==> src/rtl/result_uart_sender.sv <==
// Streams the result BRAM to the host UART: a header byte, then each word as
// big-endian sign-extended bytes, then an XOR checksum of the data bytes.
module result_uart_sender #(
  parameter int         DATA_WIDTH     = 17,
  parameter int         BYTES_PER_WORD = 3,
  parameter int         NUM_WORDS      = 192,
  parameter int         ADDR_WIDTH     = 8,
  parameter int         READ_LATENCY   = 1,
  parameter logic [7:0] HEADER_BYTE    = 8'hA5
) (
  input  logic                  clk,
  input  logic                  reset,
  input  logic                  start,
  output logic                  rd_en,
  output logic [ADDR_WIDTH-1:0] rd_addr,
  input  logic [DATA_WIDTH-1:0] rd_data,
  output logic [7:0]            tx_data,
  output logic                  tx_start,
  input  logic                  tx_busy,
  output logic                  busy,
  output logic                  done
);
  localparam int SW = 8 * BYTES_PER_WORD;
  localparam int BW = (BYTES_PER_WORD > 1) ? $clog2(BYTES_PER_WORD) : 1;
  localparam logic [ADDR_WIDTH-1:0] LAST_WORD = ADDR_WIDTH'(NUM_WORDS - 1);
  localparam logic [BW-1:0]         LAST_BYTE = BW'(BYTES_PER_WORD - 1);
  localparam logic [1:0]            LAT_LOAD  = 2'(READ_LATENCY - 1);
  localparam logic [1:0]            ACK_LOAD  = 2'd3;

  typedef enum logic [3:0] {
    S_IDLE, S_HDR, S_FETCH, S_RDWAIT, S_LOAD,
    S_SEND, S_ACKH, S_ACKL, S_NEXT, S_FIN
  } state_t;

  state_t                state_q, state_d;
  logic [ADDR_WIDTH-1:0] word_cnt_q, word_cnt_d;
  logic [ADDR_WIDTH-1:0] rd_addr_q, rd_addr_d;
  logic [BW-1:0]         byte_idx_q, byte_idx_d;
  logic [SW-1:0]         sreg_q, sreg_d;
  logic [7:0]            csum_q, csum_d;
  logic [7:0]            tx_data_q, tx_data_d;
  logic [1:0]            tmr_q, tmr_d;
  logic                  is_hdr_q, is_hdr_d;
  logic                  is_csum_q, is_csum_d;

  always_ff @(posedge clk or posedge reset) begin
    if (reset) begin
      state_q    <= S_IDLE;
      word_cnt_q <= '0;
      rd_addr_q  <= '0;
      byte_idx_q <= '0;
      sreg_q     <= '0;
      csum_q     <= '0;
      tx_data_q  <= '0;
      tmr_q      <= '0;
      is_hdr_q   <= 1'b0;
      is_csum_q  <= 1'b0;
    end else begin
      state_q    <= state_d;
      word_cnt_q <= word_cnt_d;
      rd_addr_q  <= rd_addr_d;
      byte_idx_q <= byte_idx_d;
      sreg_q     <= sreg_d;
      csum_q     <= csum_d;
      tx_data_q  <= tx_data_d;
      tmr_q      <= tmr_d;
      is_hdr_q   <= is_hdr_d;
      is_csum_q  <= is_csum_d;
    end
  end

  always_comb begin
    state_d    = state_q;
    word_cnt_d = word_cnt_q;
    rd_addr_d  = rd_addr_q;
    byte_idx_d = byte_idx_q;
    sreg_d     = sreg_q;
    csum_d     = csum_q;
    tx_data_d  = tx_data_q;
    tmr_d      = tmr_q;
    is_hdr_d   = is_hdr_q;
    is_csum_d  = is_csum_q;
    rd_en      = 1'b0;
    tx_start   = 1'b0;
    done       = 1'b0;
    unique case (state_q)
      S_IDLE: begin
        if (start) begin
          csum_d     = '0;
          word_cnt_d = '0;
          is_csum_d  = 1'b0;
          state_d    = S_HDR;
        end
      end
      S_HDR: begin
        tx_data_d = HEADER_BYTE;
        is_hdr_d  = 1'b1;
        state_d   = S_SEND;
      end
      S_FETCH: begin
        rd_en   = 1'b1;
        tmr_d   = LAT_LOAD;
        state_d = S_RDWAIT;
      end
      S_RDWAIT: begin
        if (tmr_q == 2'd0) begin
          sreg_d     = SW'($signed(rd_data));
          byte_idx_d = '0;
          state_d    = S_LOAD;
        end else begin
          tmr_d = tmr_q - 2'd1;
        end
      end
      S_LOAD: begin
        tx_data_d = sreg_q[SW-1 -: 8];
        csum_d    = csum_q ^ sreg_q[SW-1 -: 8];
        state_d   = S_SEND;
      end
      S_SEND: begin
        if (!tx_busy) begin
          tx_start = 1'b1;
          tmr_d    = ACK_LOAD;
          state_d  = S_ACKH;
        end
      end
      // Timeout covers a UART that never shows busy for this byte.
      S_ACKH: begin
        if (tx_busy || tmr_q == 2'd0) state_d = S_ACKL;
        else                          tmr_d   = tmr_q - 2'd1;
      end
      S_ACKL: begin
        if (!tx_busy) state_d = S_NEXT;
      end
      S_NEXT: begin
        if (is_hdr_q) begin
          is_hdr_d = 1'b0;
          state_d  = S_FETCH;
        end else if (is_csum_q) begin
          state_d = S_FIN;
        end else if (byte_idx_q != LAST_BYTE) begin
          sreg_d     = sreg_q << 8;
          byte_idx_d = byte_idx_q + 1'b1;
          state_d    = S_LOAD;
        end else if (word_cnt_q == LAST_WORD) begin
          tx_data_d = csum_q;
          is_csum_d = 1'b1;
          state_d   = S_SEND;
        end else begin
          word_cnt_d = word_cnt_q + 1'b1;
          state_d    = S_FETCH;
        end
      end
      S_FIN: begin
        done    = 1'b1;
        state_d = S_IDLE;
      end
      default: state_d = S_IDLE;
    endcase
    // Address moves only on the edge that opens a read, so it holds otherwise.
    if (state_d == S_FETCH) rd_addr_d = word_cnt_d;
  end

  assign rd_addr = rd_addr_q;
  assign tx_data = tx_data_q;
  assign busy    = (state_q != S_IDLE);

endmodule

==> config.mk <==
export PLATFORM = asap7
export DESIGN_NAME = result_uart_sender
export DESIGN_NICKNAME = d
export VERILOG_FILES = /design/src/rtl/result_uart_sender.sv
export SDC_FILE = /design/constraint.sdc
export NUM_CORES = 1
export LEC_CHECK = 0
export BUFFER_PORTS_ARGS = -buffer_cell BUFx2_ASAP7_75t_R
export CORE_MARGIN = 2
export CORE_UTILIZATION = 30
export CORNER = BC
export DETAILED_ROUTE_END_ITERATION = 16
export SETUP_SLACK_MARGIN = 5.0
export SYNTH_ARGS = -nofsm -noshare
export SYNTH_HDL_FRONTEND = slang
export SYNTH_SLANG_ARGS = --single-unit
==> constraint.sdc <==
# times in ps, capacitances in fF
create_clock -name clk -period 207 [get_ports clk]
set_input_delay 41.4 -clock clk [delete_from_list [all_inputs] [get_ports clk]]
set_output_delay 41.4 -clock clk [all_outputs]
set_load 3 [all_outputs]
==> flow_summary.toml, run 1 <==
[min_path]
min_to = "sreg_q[1]$_DFFE_PP0P_"
timing.hold.worst.class = "primary input to flop"
timing.hold.worst_path_depth = 2
holdCritStartpoint = "rd_data[1]"

[place]
detailedPlace.worstSlack_ps = -8.97
placed_cells_incl_taps = 608
dp_hpwl_um = 874
gp_congestion = 0.555
port-buffer-count = 40

[critical_path]
number_of_cells_traversed_by_the_worst_register_to_register_path = 8
critical_path_class = "flop to output port"
arrival_ps = 177
worst-path-max-fanout = 4
start_kind = "flop"
crit_path_end_kind = "output port"
endpoint_of_the_most_critical_register_to_register_path = "sreg_q[9]$_DFFE_PP0P_"
critical_path_required_ps = 166
timing.reg2reg.setup_slack_ps = -10
worst_r2r_startpoint = "state_q[3]$_DFF_PP0_"

[logic_synthesis]
synth_comb_area_leader = "compound AO/OA/AOI/OAI gates"
synth-xor-area-share_pct = 0.286
synth_simple_gate_area_share_pct = 22.1
synth_largest_area_cell = "DFFASRHQNx1_ASAP7_75t_R"
synth_seq_cells = 66
synth.avg_cell_area_um2 = 0.142
synth-adder-area-share_pct = 0
fraction_of_the_mapped_netlist_area_in_compound_gates_pct = 24.5
synth_warnings = 1
synth.yosys.seq_area_share_pct = 44.7
synth.distinct_cells = 37
synthDominantCellAreaShare_pct = 44.7
synthesis.area_um2 = 56.0
synthesized_instance_count = 394
netlist_top_cells_area = "DFFASRHQNx1_ASAP7_75t_R, AO21x1_ASAP7_75t_R, INVx1_ASAP7_75t_R, AND3x1_ASAP7_75t_R, OAI21x1_ASAP7_75t_R"

[detailed_routing]
final_antenna_net_count = 0
routed-via-count = 4294
drt-vias-per-instance = 6.44
wirelength_m2_um = 498
drcViolationCount = 0
final_routed_wire_length_divided_by_cell_count_um = 1.85
detail_route.iter0.violations = 79
drtPass1Iterations = 3
drt-total-wl_um = 1230
wl_m3_um = 594
m4_layer_wire_length_in_the_routed_design_um = 106

[timing]
final_slew_viol_count = 0
setup_repair_after_global_routing_missed_its_margin = "true"
worst_slew_margin_rel_pct = 71.4
final_setup_violation_count = 24
skew_ps = 2.75
final_hold_viol_count = 0
layout_setup_ws_ps = -11.1
fin_crit_ps = 218
timing.fmax_mhz = 4580
fin_crit_sh_pct = 105
tightest_slew_ps = 91.5

[clock_tree]
worst_skew_pair.late_latency_ps = 47
cts.path.max_buffers = 2
clockRootBuffer = "BUFx4_ASAP7_75t_R"
tritoncts_num_sinks = 66
clkSlewWorstSetupHoldPaths_ps = 17
cts_max_level = 3
cts_stage_hold_buffer_count = 0
cts_inserted_buffers = 9
tritoncts = "done"

[global_routing]
grt.total_usage_pct = 4.94
grt_max_degree = 26
grt_pass1_vias = 3899
grt_first_pass_wirelength_um = 1980
grt-ovfl-total = 0

[final_layout]
nNetsFinal = 583
area_growth_syn_to_layout_pct = 32.1
antennaDiodeCount = 0
share_of_post_route_cells_with_drive_strength_above_1_pct = 38.3
multi_input_gate_area_um2 = 27.8
layout_common_cells = "DFFASRHQNx1_ASAP7_75t_R, TIEHIx1_ASAP7_75t_R, BUFx3_ASAP7_75t_R"
seq_area_um2 = 25.0
layoutNonFillerInstCount = 667
layout.filler_cells = 880

[floorplanning]
rows = 50
die_h_um = 17.7
pin_count = 41
area_of_the_core_region_um2 = 184
die_area_um2 = 312
die_x_um = 17.7
floorplan.initialDensity_pct = 30.5

[pwr]
power.density_mw_per_mm2 = 35100
worst_ir_drop_vdd_mv = 5.63
power.static_leakage_nw = 42.3
total_power_mw = 2.60

[run_status]
outcome = "finished with violations"
failed_checks = "setup timing"

[flow_run]
max_cap_violations = 0
-- state kept, by name, indices dropped and copies added, names as in the netlist --
name	cells
state_q	4
sreg_q	24
tx_data	8
is_csum_q	1
tmr_q	2
byte_idx_q	2
csum_q	8
rd_addr	8
is_hdr_q	1
word_cnt_q	8
-- area by class of cell --
type | count | share of cell area [%]
Tie cell | 66 | 3.90
Multi-Input combinational cell | 252 | 37.6
Inverter | 52 | 3.19
Tap cell | 100 | 3.94
Timing Repair Buffer | 115 | 14.9
Clock buffer | 14 | 2.44
Sequential cell | 66 | 33.8
Clock inverter | 2 | 0.256
-- report_power, final --
group          switching, mW  internal (mW)  total [mW]
registers              0.150          0.685       0.836
logic                  0.637          0.715        1.35
clock network          0.184          0.224       0.408
total                  0.971           1.62        2.60
-- logic make-up (layout without fill, tap and decap cells) --
group	Yosys count	count (layout)
buffers and inverters	79	183
other	1	66
XOR/XNOR	1	1
AO/OA/AOI/OAI	118	118
flip-flops	66	66
AND/OR/NAND/NOR	129	133
-- synthesized netlist by cell type --
library cell	number
AOI211x1_ASAP7_75t_R	4
OA31x2_ASAP7_75t_R	3
NAND2x1_ASAP7_75t_R	17
BUFx4f_ASAP7_75t_R	2
AND5x1_ASAP7_75t_R	3
OR4x1_ASAP7_75t_R	8
TIEHIx1_ASAP7_75t_R	1
AOI21x1_ASAP7_75t_R	14
OR2x2_ASAP7_75t_R	8
AO22x1_ASAP7_75t_R	9
OR4x2_ASAP7_75t_R	2
AND4x2_ASAP7_75t_R	1
AND5x2_ASAP7_75t_R	1
OAI22x1_ASAP7_75t_R	5
XOR2x2_ASAP7_75t_R	1
OA22x2_ASAP7_75t_R	4
AND2x2_ASAP7_75t_R	17
OA211x2_ASAP7_75t_R	4
OAI21x1_ASAP7_75t_R	15
AND4x1_ASAP7_75t_R	15
BUFx6f_ASAP7_75t_R	3
OA21x2_ASAP7_75t_R	15
BUFx2_ASAP7_75t_R	16
AO21x1_ASAP7_75t_R	37
AOI221x1_ASAP7_75t_R	1
DFFASRHQNx1_ASAP7_75t_R	66
NOR2x1_ASAP7_75t_R	13
INVx1_ASAP7_75t_R	52
AND3x1_ASAP7_75t_R	21
NAND2x2_ASAP7_75t_R	1
BUFx3_ASAP7_75t_R	6
OR3x1_ASAP7_75t_R	16
AOI22x1_ASAP7_75t_R	1
OR5x1_ASAP7_75t_R	2
AO31x2_ASAP7_75t_R	2
AO32x1_ASAP7_75t_R	4
NAND3x1_ASAP7_75t_R	4
-- per-stage QoR --
stage	utilization [%]	instance area (um2)	hold slack, ps	setup TNS (ps)
3_5_place_dp	35.9	66.0	40.0	-45.7
3_3_place_gp	35.9	66.0	39.8	-15.5
5_1_grt	40.3	74.0	1.75	-314
2_1_floorplan	-	59.0	38.1	0
4_1_cts	39.5	72.6	4.78	-31.4
6_report	40.3	74.0	6.09	-142
-- worst max path at each step --
stage / startpoint / end / slack, ps / cells past startpoint
after floorplan: word_cnt_q[0]$_DFF_PP0_ / rd_addr[1]$_DFFE_PP0P_ / 2 / 7
after CTS: state_q[3]$_DFF_PP0_ / busy / -11 / 5
after global routing: state_q[3]$_DFF_PP0_ / busy / -19 / 5
after detailed placement: word_cnt_q[2]$_DFF_PP0_ / rd_addr[1]$_DFFE_PP0P_ / -9 / 5
after global placement: word_cnt_q[2]$_DFF_PP0_ / rd_addr[1]$_DFFE_PP0P_ / -5 / 5
final: state_q[2]$_DFF_PP0_ / busy / -11 / 5
-- worst max-delay path: stages, from the launching register on --
cell	delay, ps
DFFASRHQNx1_ASAP7_75t_R	52
BUFx3_ASAP7_75t_R	18
AND4x1_ASAP7_75t_R	25
BUFx3_ASAP7_75t_R	16
INVx2_ASAP7_75t_R	5
BUFx6f_ASAP7_75t_R	12
-- metal layers --
metal / up-vias / share of wire, % / GRT usage [%]
M6: 0 / 0 / 0
M2: 2395 / 40 / 11.6
M7: - / 0 / 0
M1: 1652 / - / -
M3: 217 / 48 / 9.30
M5: 0 / 2.7 / 1.66
M4: 30 / 8.6 / 1.56
-- timing repair --
item / in CTS / in global routing
setup buffers: 27 / 10
resized for setup: 43 / 16
setup endpoints to repair: 40 / 50
pin swaps: 17 / 14
gates cloned: 7 / 0
(Power assumes the default switching activity.)
==> run 2: changes to the inputs <==
ABC_AREA = 1   (was unset)
RECOVER_POWER = 50   (was unset)
==> run 2 against run 1 <==
Effect of this change: the flow still finishes with violations (setup timing); sequential power is 9.6% higher; fmax is 1.5% higher; synthesized area shrank 0.60%; flip-flop and latch count unchanged; routed wire length fell by 11%; cell area is 0.83% lower; cell count is 1.5% higher; core utilization up 0.64 points; critical path depth grew 7; clock skew is essentially flat; critical endpoint is now sreg_q[11]$_DFFE_PP0P_.
==> flow_summary.toml, run 2 <==
[critical_path]
number_of_cells_traversed_by_the_worst_register_to_register_path = 12
worst_path_dominant_cell_family = "buffers and inverters"
timing.reg2reg.setup_slack_ps = -8
critical_path_required_ps = 241
timing.critical_path.depth = 12
worst-path-max-fanout = 6
crit_path_end_kind = "flop"
crit_path_start = "state_q[2]$_DFF_PP0_"
critical_path.max_stage_delay_ps = 45
start_kind = "flop"
critical_path_class = "flop to flop"
arrival_ps = 249
timing.critical_path.buf_inv = 4
endpoint_of_the_most_critical_register_to_register_path = "sreg_q[11]$_DFFE_PP0P_"
cp_cell_sequence = "BUFx3 > AND2x4 > NAND2x2 > BUFx3 > NOR2x2 > NAND2x2 > OA21x2 > AOI21x1 > BUFx6f > BUFx12f > NAND2x2 > OAI21x1"
critical-path-slowest-cell = "DFFASRHQNx1_ASAP7_75t_R"
worst_r2r_startpoint = "state_q[2]$_DFF_PP0_"
critPathMostFrequentCell = "NAND2x2_ASAP7_75t_R"
crit_path_end = "sreg_q[11]$_DFFE_PP0P_"

[global_routing]
grt_max_degree = 36
grt_first_pass_wirelength_um = 1770
grt-ovfl-total = 0
grt_pass1_vias = 3621
grt.total_usage_pct = 4.44

[detailed_routing]
routed-via-count = 3887
drtPass1Iterations = 3
drt-vias-per-instance = 5.74
final_routed_wire_length_divided_by_cell_count_um = 1.62
drt-total-wl_um = 1100
drcViolationCount = 0
detail_route.iter0.violations = 131
final_antenna_net_count = 0

[timing]
skew_ps = 2.77
fin_crit_sh_pct = 104
worst_slew_margin_rel_pct = 60.4
setup_repair_after_global_routing_missed_its_margin = "true"
final_hold_viol_count = 0
tightest_slew_ps = 127
layout_setup_ws_ps = -7.88
fin_crit_ps = 215
final_slew_viol_count = 0
timing.fmax_mhz = 4650
final_setup_violation_count = 20
setup_total_negative_slack_ps = -109

[min_path]
timing.hold.worst.class = "primary input to flop"

[final_layout]
area_growth_syn_to_layout_pct = 31.8
antennaDiodeCount = 0
largest_register_ff_count = 24
share_of_post_route_cells_with_drive_strength_above_1_pct = 33.7
layout_common_cells = "INVx1_ASAP7_75t_R, DFFASRHQNx1_ASAP7_75t_R, TIEHIx1_ASAP7_75t_R"
leading_cell_type_in_the_layout_fill_and_taps_excluded = "INVx1_ASAP7_75t_R"
register_containing_the_most_flip_flops_in_the_final_layout = "sreg_q"
finish.utilization_pct = 40.9
nNetsFinal = 595
stdcell_area_um2 = 73.4

[floorplanning]
area_of_the_core_region_um2 = 179
die_h_um = 17.6
die_x_um = 17.6
rows = 49
die_area_um2 = 311
pin_count = 41
floorplan.initialDensity_pct = 31.1

[logic_synthesis]
ys.flop_type = "DFFASRHQNx1_ASAP7_75t_R"
netlist_top_cells_area = "DFFASRHQNx1_ASAP7_75t_R, OAI21x1_ASAP7_75t_R, NOR2x1_ASAP7_75t_R, INVx1_ASAP7_75t_R, AO21x1_ASAP7_75t_R"
synth_seq_cells = 66
synth.distinct_cells = 31
yosysMostFrequentCell = "INVx1_ASAP7_75t_R"
synth.yosys.seq_area_share_pct = 44.9
synthesis.area_um2 = 55.7
synthDominantCellAreaShare_pct = 44.9
yosys-top-cells-count = "INVx1_ASAP7_75t_R, DFFASRHQNx1_ASAP7_75t_R, NOR2x1_ASAP7_75t_R, OAI21x1_ASAP7_75t_R"
synthesized_instance_count = 405
synth.avg_cell_area_um2 = 0.137
synth_warnings = 1
synth_largest_area_cell = "DFFASRHQNx1_ASAP7_75t_R"
share_of_async_settable_or_async_resettable_flops_after_synthesis_pct = 100

[clock_tree]
worst_skew_pair.late_latency_ps = 48
cts_inserted_buffers = 9
clkSlewWorstSetupHoldPaths_ps = 19
tritoncts = "done"
cts_max_level = 3
clockRootBuffer = "BUFx4_ASAP7_75t_R"
cts.path.max_buffers = 2
tritoncts_num_sinks = 66

[place]
dp_hpwl_um = 809
gp_congestion = 0.549
port-buffer-count = 40
placement.cell_area_um2 = 66.4

[pwr]
worst_ir_drop_vdd_mv = 9.51
total_power_mw = 2.64
power.density_mw_per_mm2 = 36000
power.static_leakage_nw = 41.7

[run_status]
failed_checks = "setup timing"
outcome = "finished with violations"

[flow_run]
max_cap_violations = 0
## run 2: cell types whose count changed in the layout (fill, tap and decap cells not counted), moves of 13 or more
cell                 change
OAI21x1_ASAP7_75t_R     +26
INVx1_ASAP7_75t_R       +23
BUFx6f_ASAP7_75t_R      -13
AND4x1_ASAP7_75t_R      -13
NAND2x2_ASAP7_75t_R     +17
NOR2x1_ASAP7_75t_R      +26
## run 2: worst min-delay path by stage
stage | startpoint | to | slack, ps | cells after the start
6_report | rd_data[4] | sreg_q[4]$_DFFE_PP0P_ | 10 | 4
5_1_grt | rd_data[4] | sreg_q[4]$_DFFE_PP0P_ | 8 | 4
4_1_cts | rd_data[1] | sreg_q[1]$_DFFE_PP0P_ | 9 | 4
3_5_place_dp | sreg_q[11]$_DFFE_PP0P_ | sreg_q[11]$_DFFE_PP0P_ | 38 | 1
3_3_place_gp | sreg_q[11]$_DFFE_PP0P_ | sreg_q[11]$_DFFE_PP0P_ | 38 | 1
2_1_floorplan | sreg_q[10]$_DFFE_PP0P_ | sreg_q[10]$_DFFE_PP0P_ | 37 | 1
## run 2: worst min-delay path, stage by stage
cell                 delay, ps
BUFx2_ASAP7_75t_R           10
INVx1_ASAP7_75t_R            4
OR3x1_ASAP7_75t_R           11
OAI21x1_ASAP7_75t_R          5
## run 2: cell families (layout without fill, tap and decap cells)
| family | after synthesis | count (layout) | share of synthesized area (%) |
|---|---|---|---|
| AND/OR/NAND/NOR | 127 | 128 | 21.8 |
| AO/OA/AOI/OAI | 113 | 113 | 22.3 |
| buffers and inverters | 89 | 197 | 8.33 |
| flip-flops | 66 | 66 | 44.9 |
| XOR/XNOR | 9 | 9 | 2.59 |
| other | 1 | 66 | 0.0786 |
## run 2: stage by stage
stage / instances / worst slack, ps / hold slack, ps
global route: 677 / -14.1 / 8.19
detailed placement: 629 / 2.61 / 38.2
finish: 677 / -7.88 / 10.5
floorplan: 470 / -7.20 / 36.9
CTS: 661 / -8.17 / 9.01
global placement: 629 / 3.19 / 37.9
## run 2: cell type report
class / count / area (um2)
Clock buffer: 9 / 0.919
Clock inverter: 7 / 0.846
Fill cell: 885 / 106
Inverter: 76 / 3.48
Multi-Input combinational cell: 250 / 27.5
Sequential cell: 66 / 25.0
Tap cell: 98 / 2.86
Tie cell: 66 / 2.89
Timing Repair Buffer: 104 / 9.84
Timing Repair inverter: 1 / 0.0729
## run 2: power breakdown
| part | total (mW) | switching, mW | internal (mW) |
|---|---|---|---|
| Sequential | 0.916 | 0.187 | 0.729 |
| Combinational | 1.39 | 0.690 | 0.702 |
| Clock | 0.337 | 0.209 | 0.127 |
| Total | 2.64 | 1.09 | 1.56 |
## run 2: what timing repair did
action                                 CTS  global route
setup endpoints to repair               24            50
pin swaps                                2             9
setup buffers                           11            16
endpoints found under the hold margin    5             0
hold buffers                             1             0
gates resized for setup                 29            29
cloned                                   4             1
## run 2: per-layer routing
metal	GRT usage [%]	wire length [um]	vias up
M6	0	0	0
M2	10.3	468	2148
M3	8.00	506	150
M1	-	-	1558
M4	1.91	82	31
M7	0	0	-
M5	1.59	39	0
==> run 3: changes to the inputs <==
REMOVE_ABC_BUFFERS = 1   (was unset)
==> run 3 against run 2 <==
Effect of this change: the flow still finishes with violations (setup timing); clock skew decreased by 0.24 ps; flip-flop and latch count stayed put; fmax rose by 2.2%; via count is 0.93% lower; sequential share of layout area up 0.62 points; cell count down 1.0%; global-route usage barely moved; clock power up 17%; critical endpoint is now sreg_q[12]$_DFFE_PP0P_; worst setup slack better by 4.6 ps; combinational power decreased by 3%.
==> flow_summary.toml, run 3 (same netlist as run 2, synthesis figures left out) <==
[critical_path]
crit_path_end_kind = "flop"
critical_path_required_ps = 249
worst_path_dominant_cell_family = "simple AND/OR/NAND/NOR gates"
cp_cell_sequence = "BUFx3 > AND2x4 > NAND2x2 > NOR2x2 > NAND2x2 > OA21x2 > AOI21x1 > BUFx6f > BUFx12f > NAND2x1 > OAI21x1"
critPathMostFrequentCell = "NAND2x2_ASAP7_75t_R"
worst-path-max-fanout = 8
timing.reg2reg.setup_slack_ps = -3
critical_path_class = "flop to flop"
critical-path-slowest-cell = "DFFASRHQNx1_ASAP7_75t_R"
critical_path.max_stage_delay_ps = 44
timing.critical_path.buf_inv = 3
arrival_ps = 252
start_kind = "flop"

[timing]
worst_slew_margin_rel_pct = 45.9
fin_crit_sh_pct = 102
final_hold_viol_count = 0
setup_total_negative_slack_ps = -37.4
fin_crit_ps = 210
skew_ps = 2.53
tightest_slew_ps = 173
setup_repair_after_global_routing_missed_its_margin = "true"
timing.fmax_mhz = 4760
final_slew_viol_count = 0
layout_setup_ws_ps = -3.28
final_setup_violation_count = 22
worst_hold_slack_ps = 12.9

[detailed_routing]
wl_m3_um = 518
m4_layer_wire_length_in_the_routed_design_um = 78
top_signal_layer_used = "M5"
final_antenna_net_count = 0
routed-via-count = 3851
drtPass1Iterations = 3
drt-vias-per-instance = 5.75
final_routed_wire_length_divided_by_cell_count_um = 1.61
drt-total-wl_um = 1080
drcViolationCount = 0
wirelength_m2_um = 441
detail_route.iter0.violations = 81

[clock_tree]
cts.path.max_buffers = 2
clockRootBuffer = "BUFx4_ASAP7_75t_R"
cts_inserted_buffers = 9
clkSlewWorstSetupHoldPaths_ps = 16
cts_max_level = 3
cts_stage_hold_buffer_count = 0
worst_skew_pair.late_latency_ps = 46
tritoncts_num_sinks = 66
tritoncts = "done"

[floorplanning]
die_x_um = 17.6
area_of_the_core_region_um2 = 179
die_area_um2 = 311
rows = 49
pin_count = 41
floorplan.initialDensity_pct = 31.1
die_h_um = 17.6

[pwr]
p_int_mw = 1.63
worst_ir_drop_vdd_mv = 7.90
sequentialPowerShare_pct = 34.4
power.net_switching_mw = 1.03
power.share.switching_pct = 38.7
power.share.clock_pct = 14.8
pwr-share-comb_pct = 50.8
power.static_leakage_nw = 40.0
total_power_mw = 2.66
power.density_mw_per_mm2 = 36800

[place]
gp_congestion = 0.543
dp_hpwl_um = 816
port-buffer-count = 40
detailedPlace.worstSlack_ps = -2.12

[run_status]
failed_checks = "setup timing"
outcome = "finished with violations"

[global_routing]
grt-ovfl-total = 0
grt_pass1_vias = 3594
grt_first_pass_wirelength_um = 1790
grt_max_degree = 28
grt.total_usage_pct = 4.47

[final_layout]
nNetsFinal = 588
antennaDiodeCount = 0
share_of_post_route_cells_with_drive_strength_above_1_pct = 31.1
register_containing_the_most_flip_flops_in_the_final_layout = "sreg_q"
layout_common_cells = "INVx1_ASAP7_75t_R, DFFASRHQNx1_ASAP7_75t_R, TIEHIx1_ASAP7_75t_R"
largest_register_ff_count = 24
leading_cell_type_in_the_layout_fill_and_taps_excluded = "INVx1_ASAP7_75t_R"
finish.utilization_pct = 40.2
area_growth_syn_to_layout_pct = 29.5

[min_path]
timing.hold.worst.class = "primary input to flop"

[flow_run]
max_cap_violations = 0
## run 3: changes by cell type in the layout (fill, tap and decap cells not counted), moves of 2 or more
cell,before,now
NAND2x2_ASAP7_75t_R,22,16
NOR2x1_ASAP7_75t_R,34,38
BUFx8_ASAP7_75t_R,0,2
INVx4_ASAP7_75t_R,3,1
NAND2x1_ASAP7_75t_R,24,29
INVx5_ASAP7_75t_R,2,0
BUFx4f_ASAP7_75t_R,3,0
NOR2x2_ASAP7_75t_R,8,4
BUFx12_ASAP7_75t_R,0,2
## run 3: per-stage QoR
stage                     std cells  area [um2]
after floorplan                 457        57.3
after CTS                       661        70.6
final                           670        72.1
after global placement          631        66.4
after global routing            670        72.1
after detailed placement        631        66.4
## run 3: timing repair
| action | CTS | global route |
|---|---|---|
| setup buffers | 11 | 9 |
| gates cloned | 3 | 1 |
| gates resized for setup | 27 | 20 |
| pin swaps | 3 | 7 |
| endpoints found under the setup margin | 24 | 48 |
## run 3: layer usage
metal,vias to the layer above,GRT usage [%]
M1,1543,-
M2,2126,10.3
M3,149,8.58
M4,33,1.48
M5,0,1.51
M6,0,0
M7,-,0
## run 3: worst paths after layout
kind,endpoint,start,cells past startpoint
setup reg to reg,sreg_q[12]$_DFFE_PP0P_,state_q[2]$_DFF_PP0_,11
min in group asynchronous,tx_data[3]$_DFFE_PP0P_,reset,2
max in group asynchronous,state_q[0]$_DFF_PP0_,reset,3
setup / recovery,sreg_q[12]$_DFFE_PP0P_,state_q[2]$_DFF_PP0_,11
hold / removal,sreg_q[2]$_DFFE_PP0P_,rd_data[2],4
hold reg to reg,sreg_q[8]$_DFFE_PP0P_,sreg_q[8]$_DFFE_PP0P_,1
## run 3: worst reg2reg max path: stages (launching register included)
cell and delay [ps]:
DFFASRHQNx1_ASAP7_75t_R 44, BUFx3_ASAP7_75t_R 20, AND2x4_ASAP7_75t_R 17, NAND2x2_ASAP7_75t_R 15, NOR2x2_ASAP7_75t_R 12, NAND2x2_ASAP7_75t_R 9, OA21x2_ASAP7_75t_R 18, AOI21x1_ASAP7_75t_R 14
BUFx6f_ASAP7_75t_R 21, BUFx12f_ASAP7_75t_R 15, NAND2x1_ASAP7_75t_R 12, OAI21x1_ASAP7_75t_R 9
## run 3: power by group through the flow
stage / combinational [mW] / sequential (mW) / clock (mW)
finish: 1.35 / 0.913 / 0.394
global placement: 1.18 / 0.923 / 0
global route: 1.42 / 0.930 / 0.418
CTS: 1.29 / 0.914 / 0.400
detailed placement: 1.19 / 0.929 / 0
floorplan: 0.926 / 0.923 / 0
## run 3: area by class of cell
class,count,area (um2)
Clock inverter,3,0.219
Tap cell,98,2.86
Timing Repair Buffer,99,9.16
Clock buffer,13,1.74
Multi-Input combinational cell,249,26.8
Sequential cell,66,25.0
Fill cell,888,107
Inverter,76,3.47
Tie cell,66,2.89
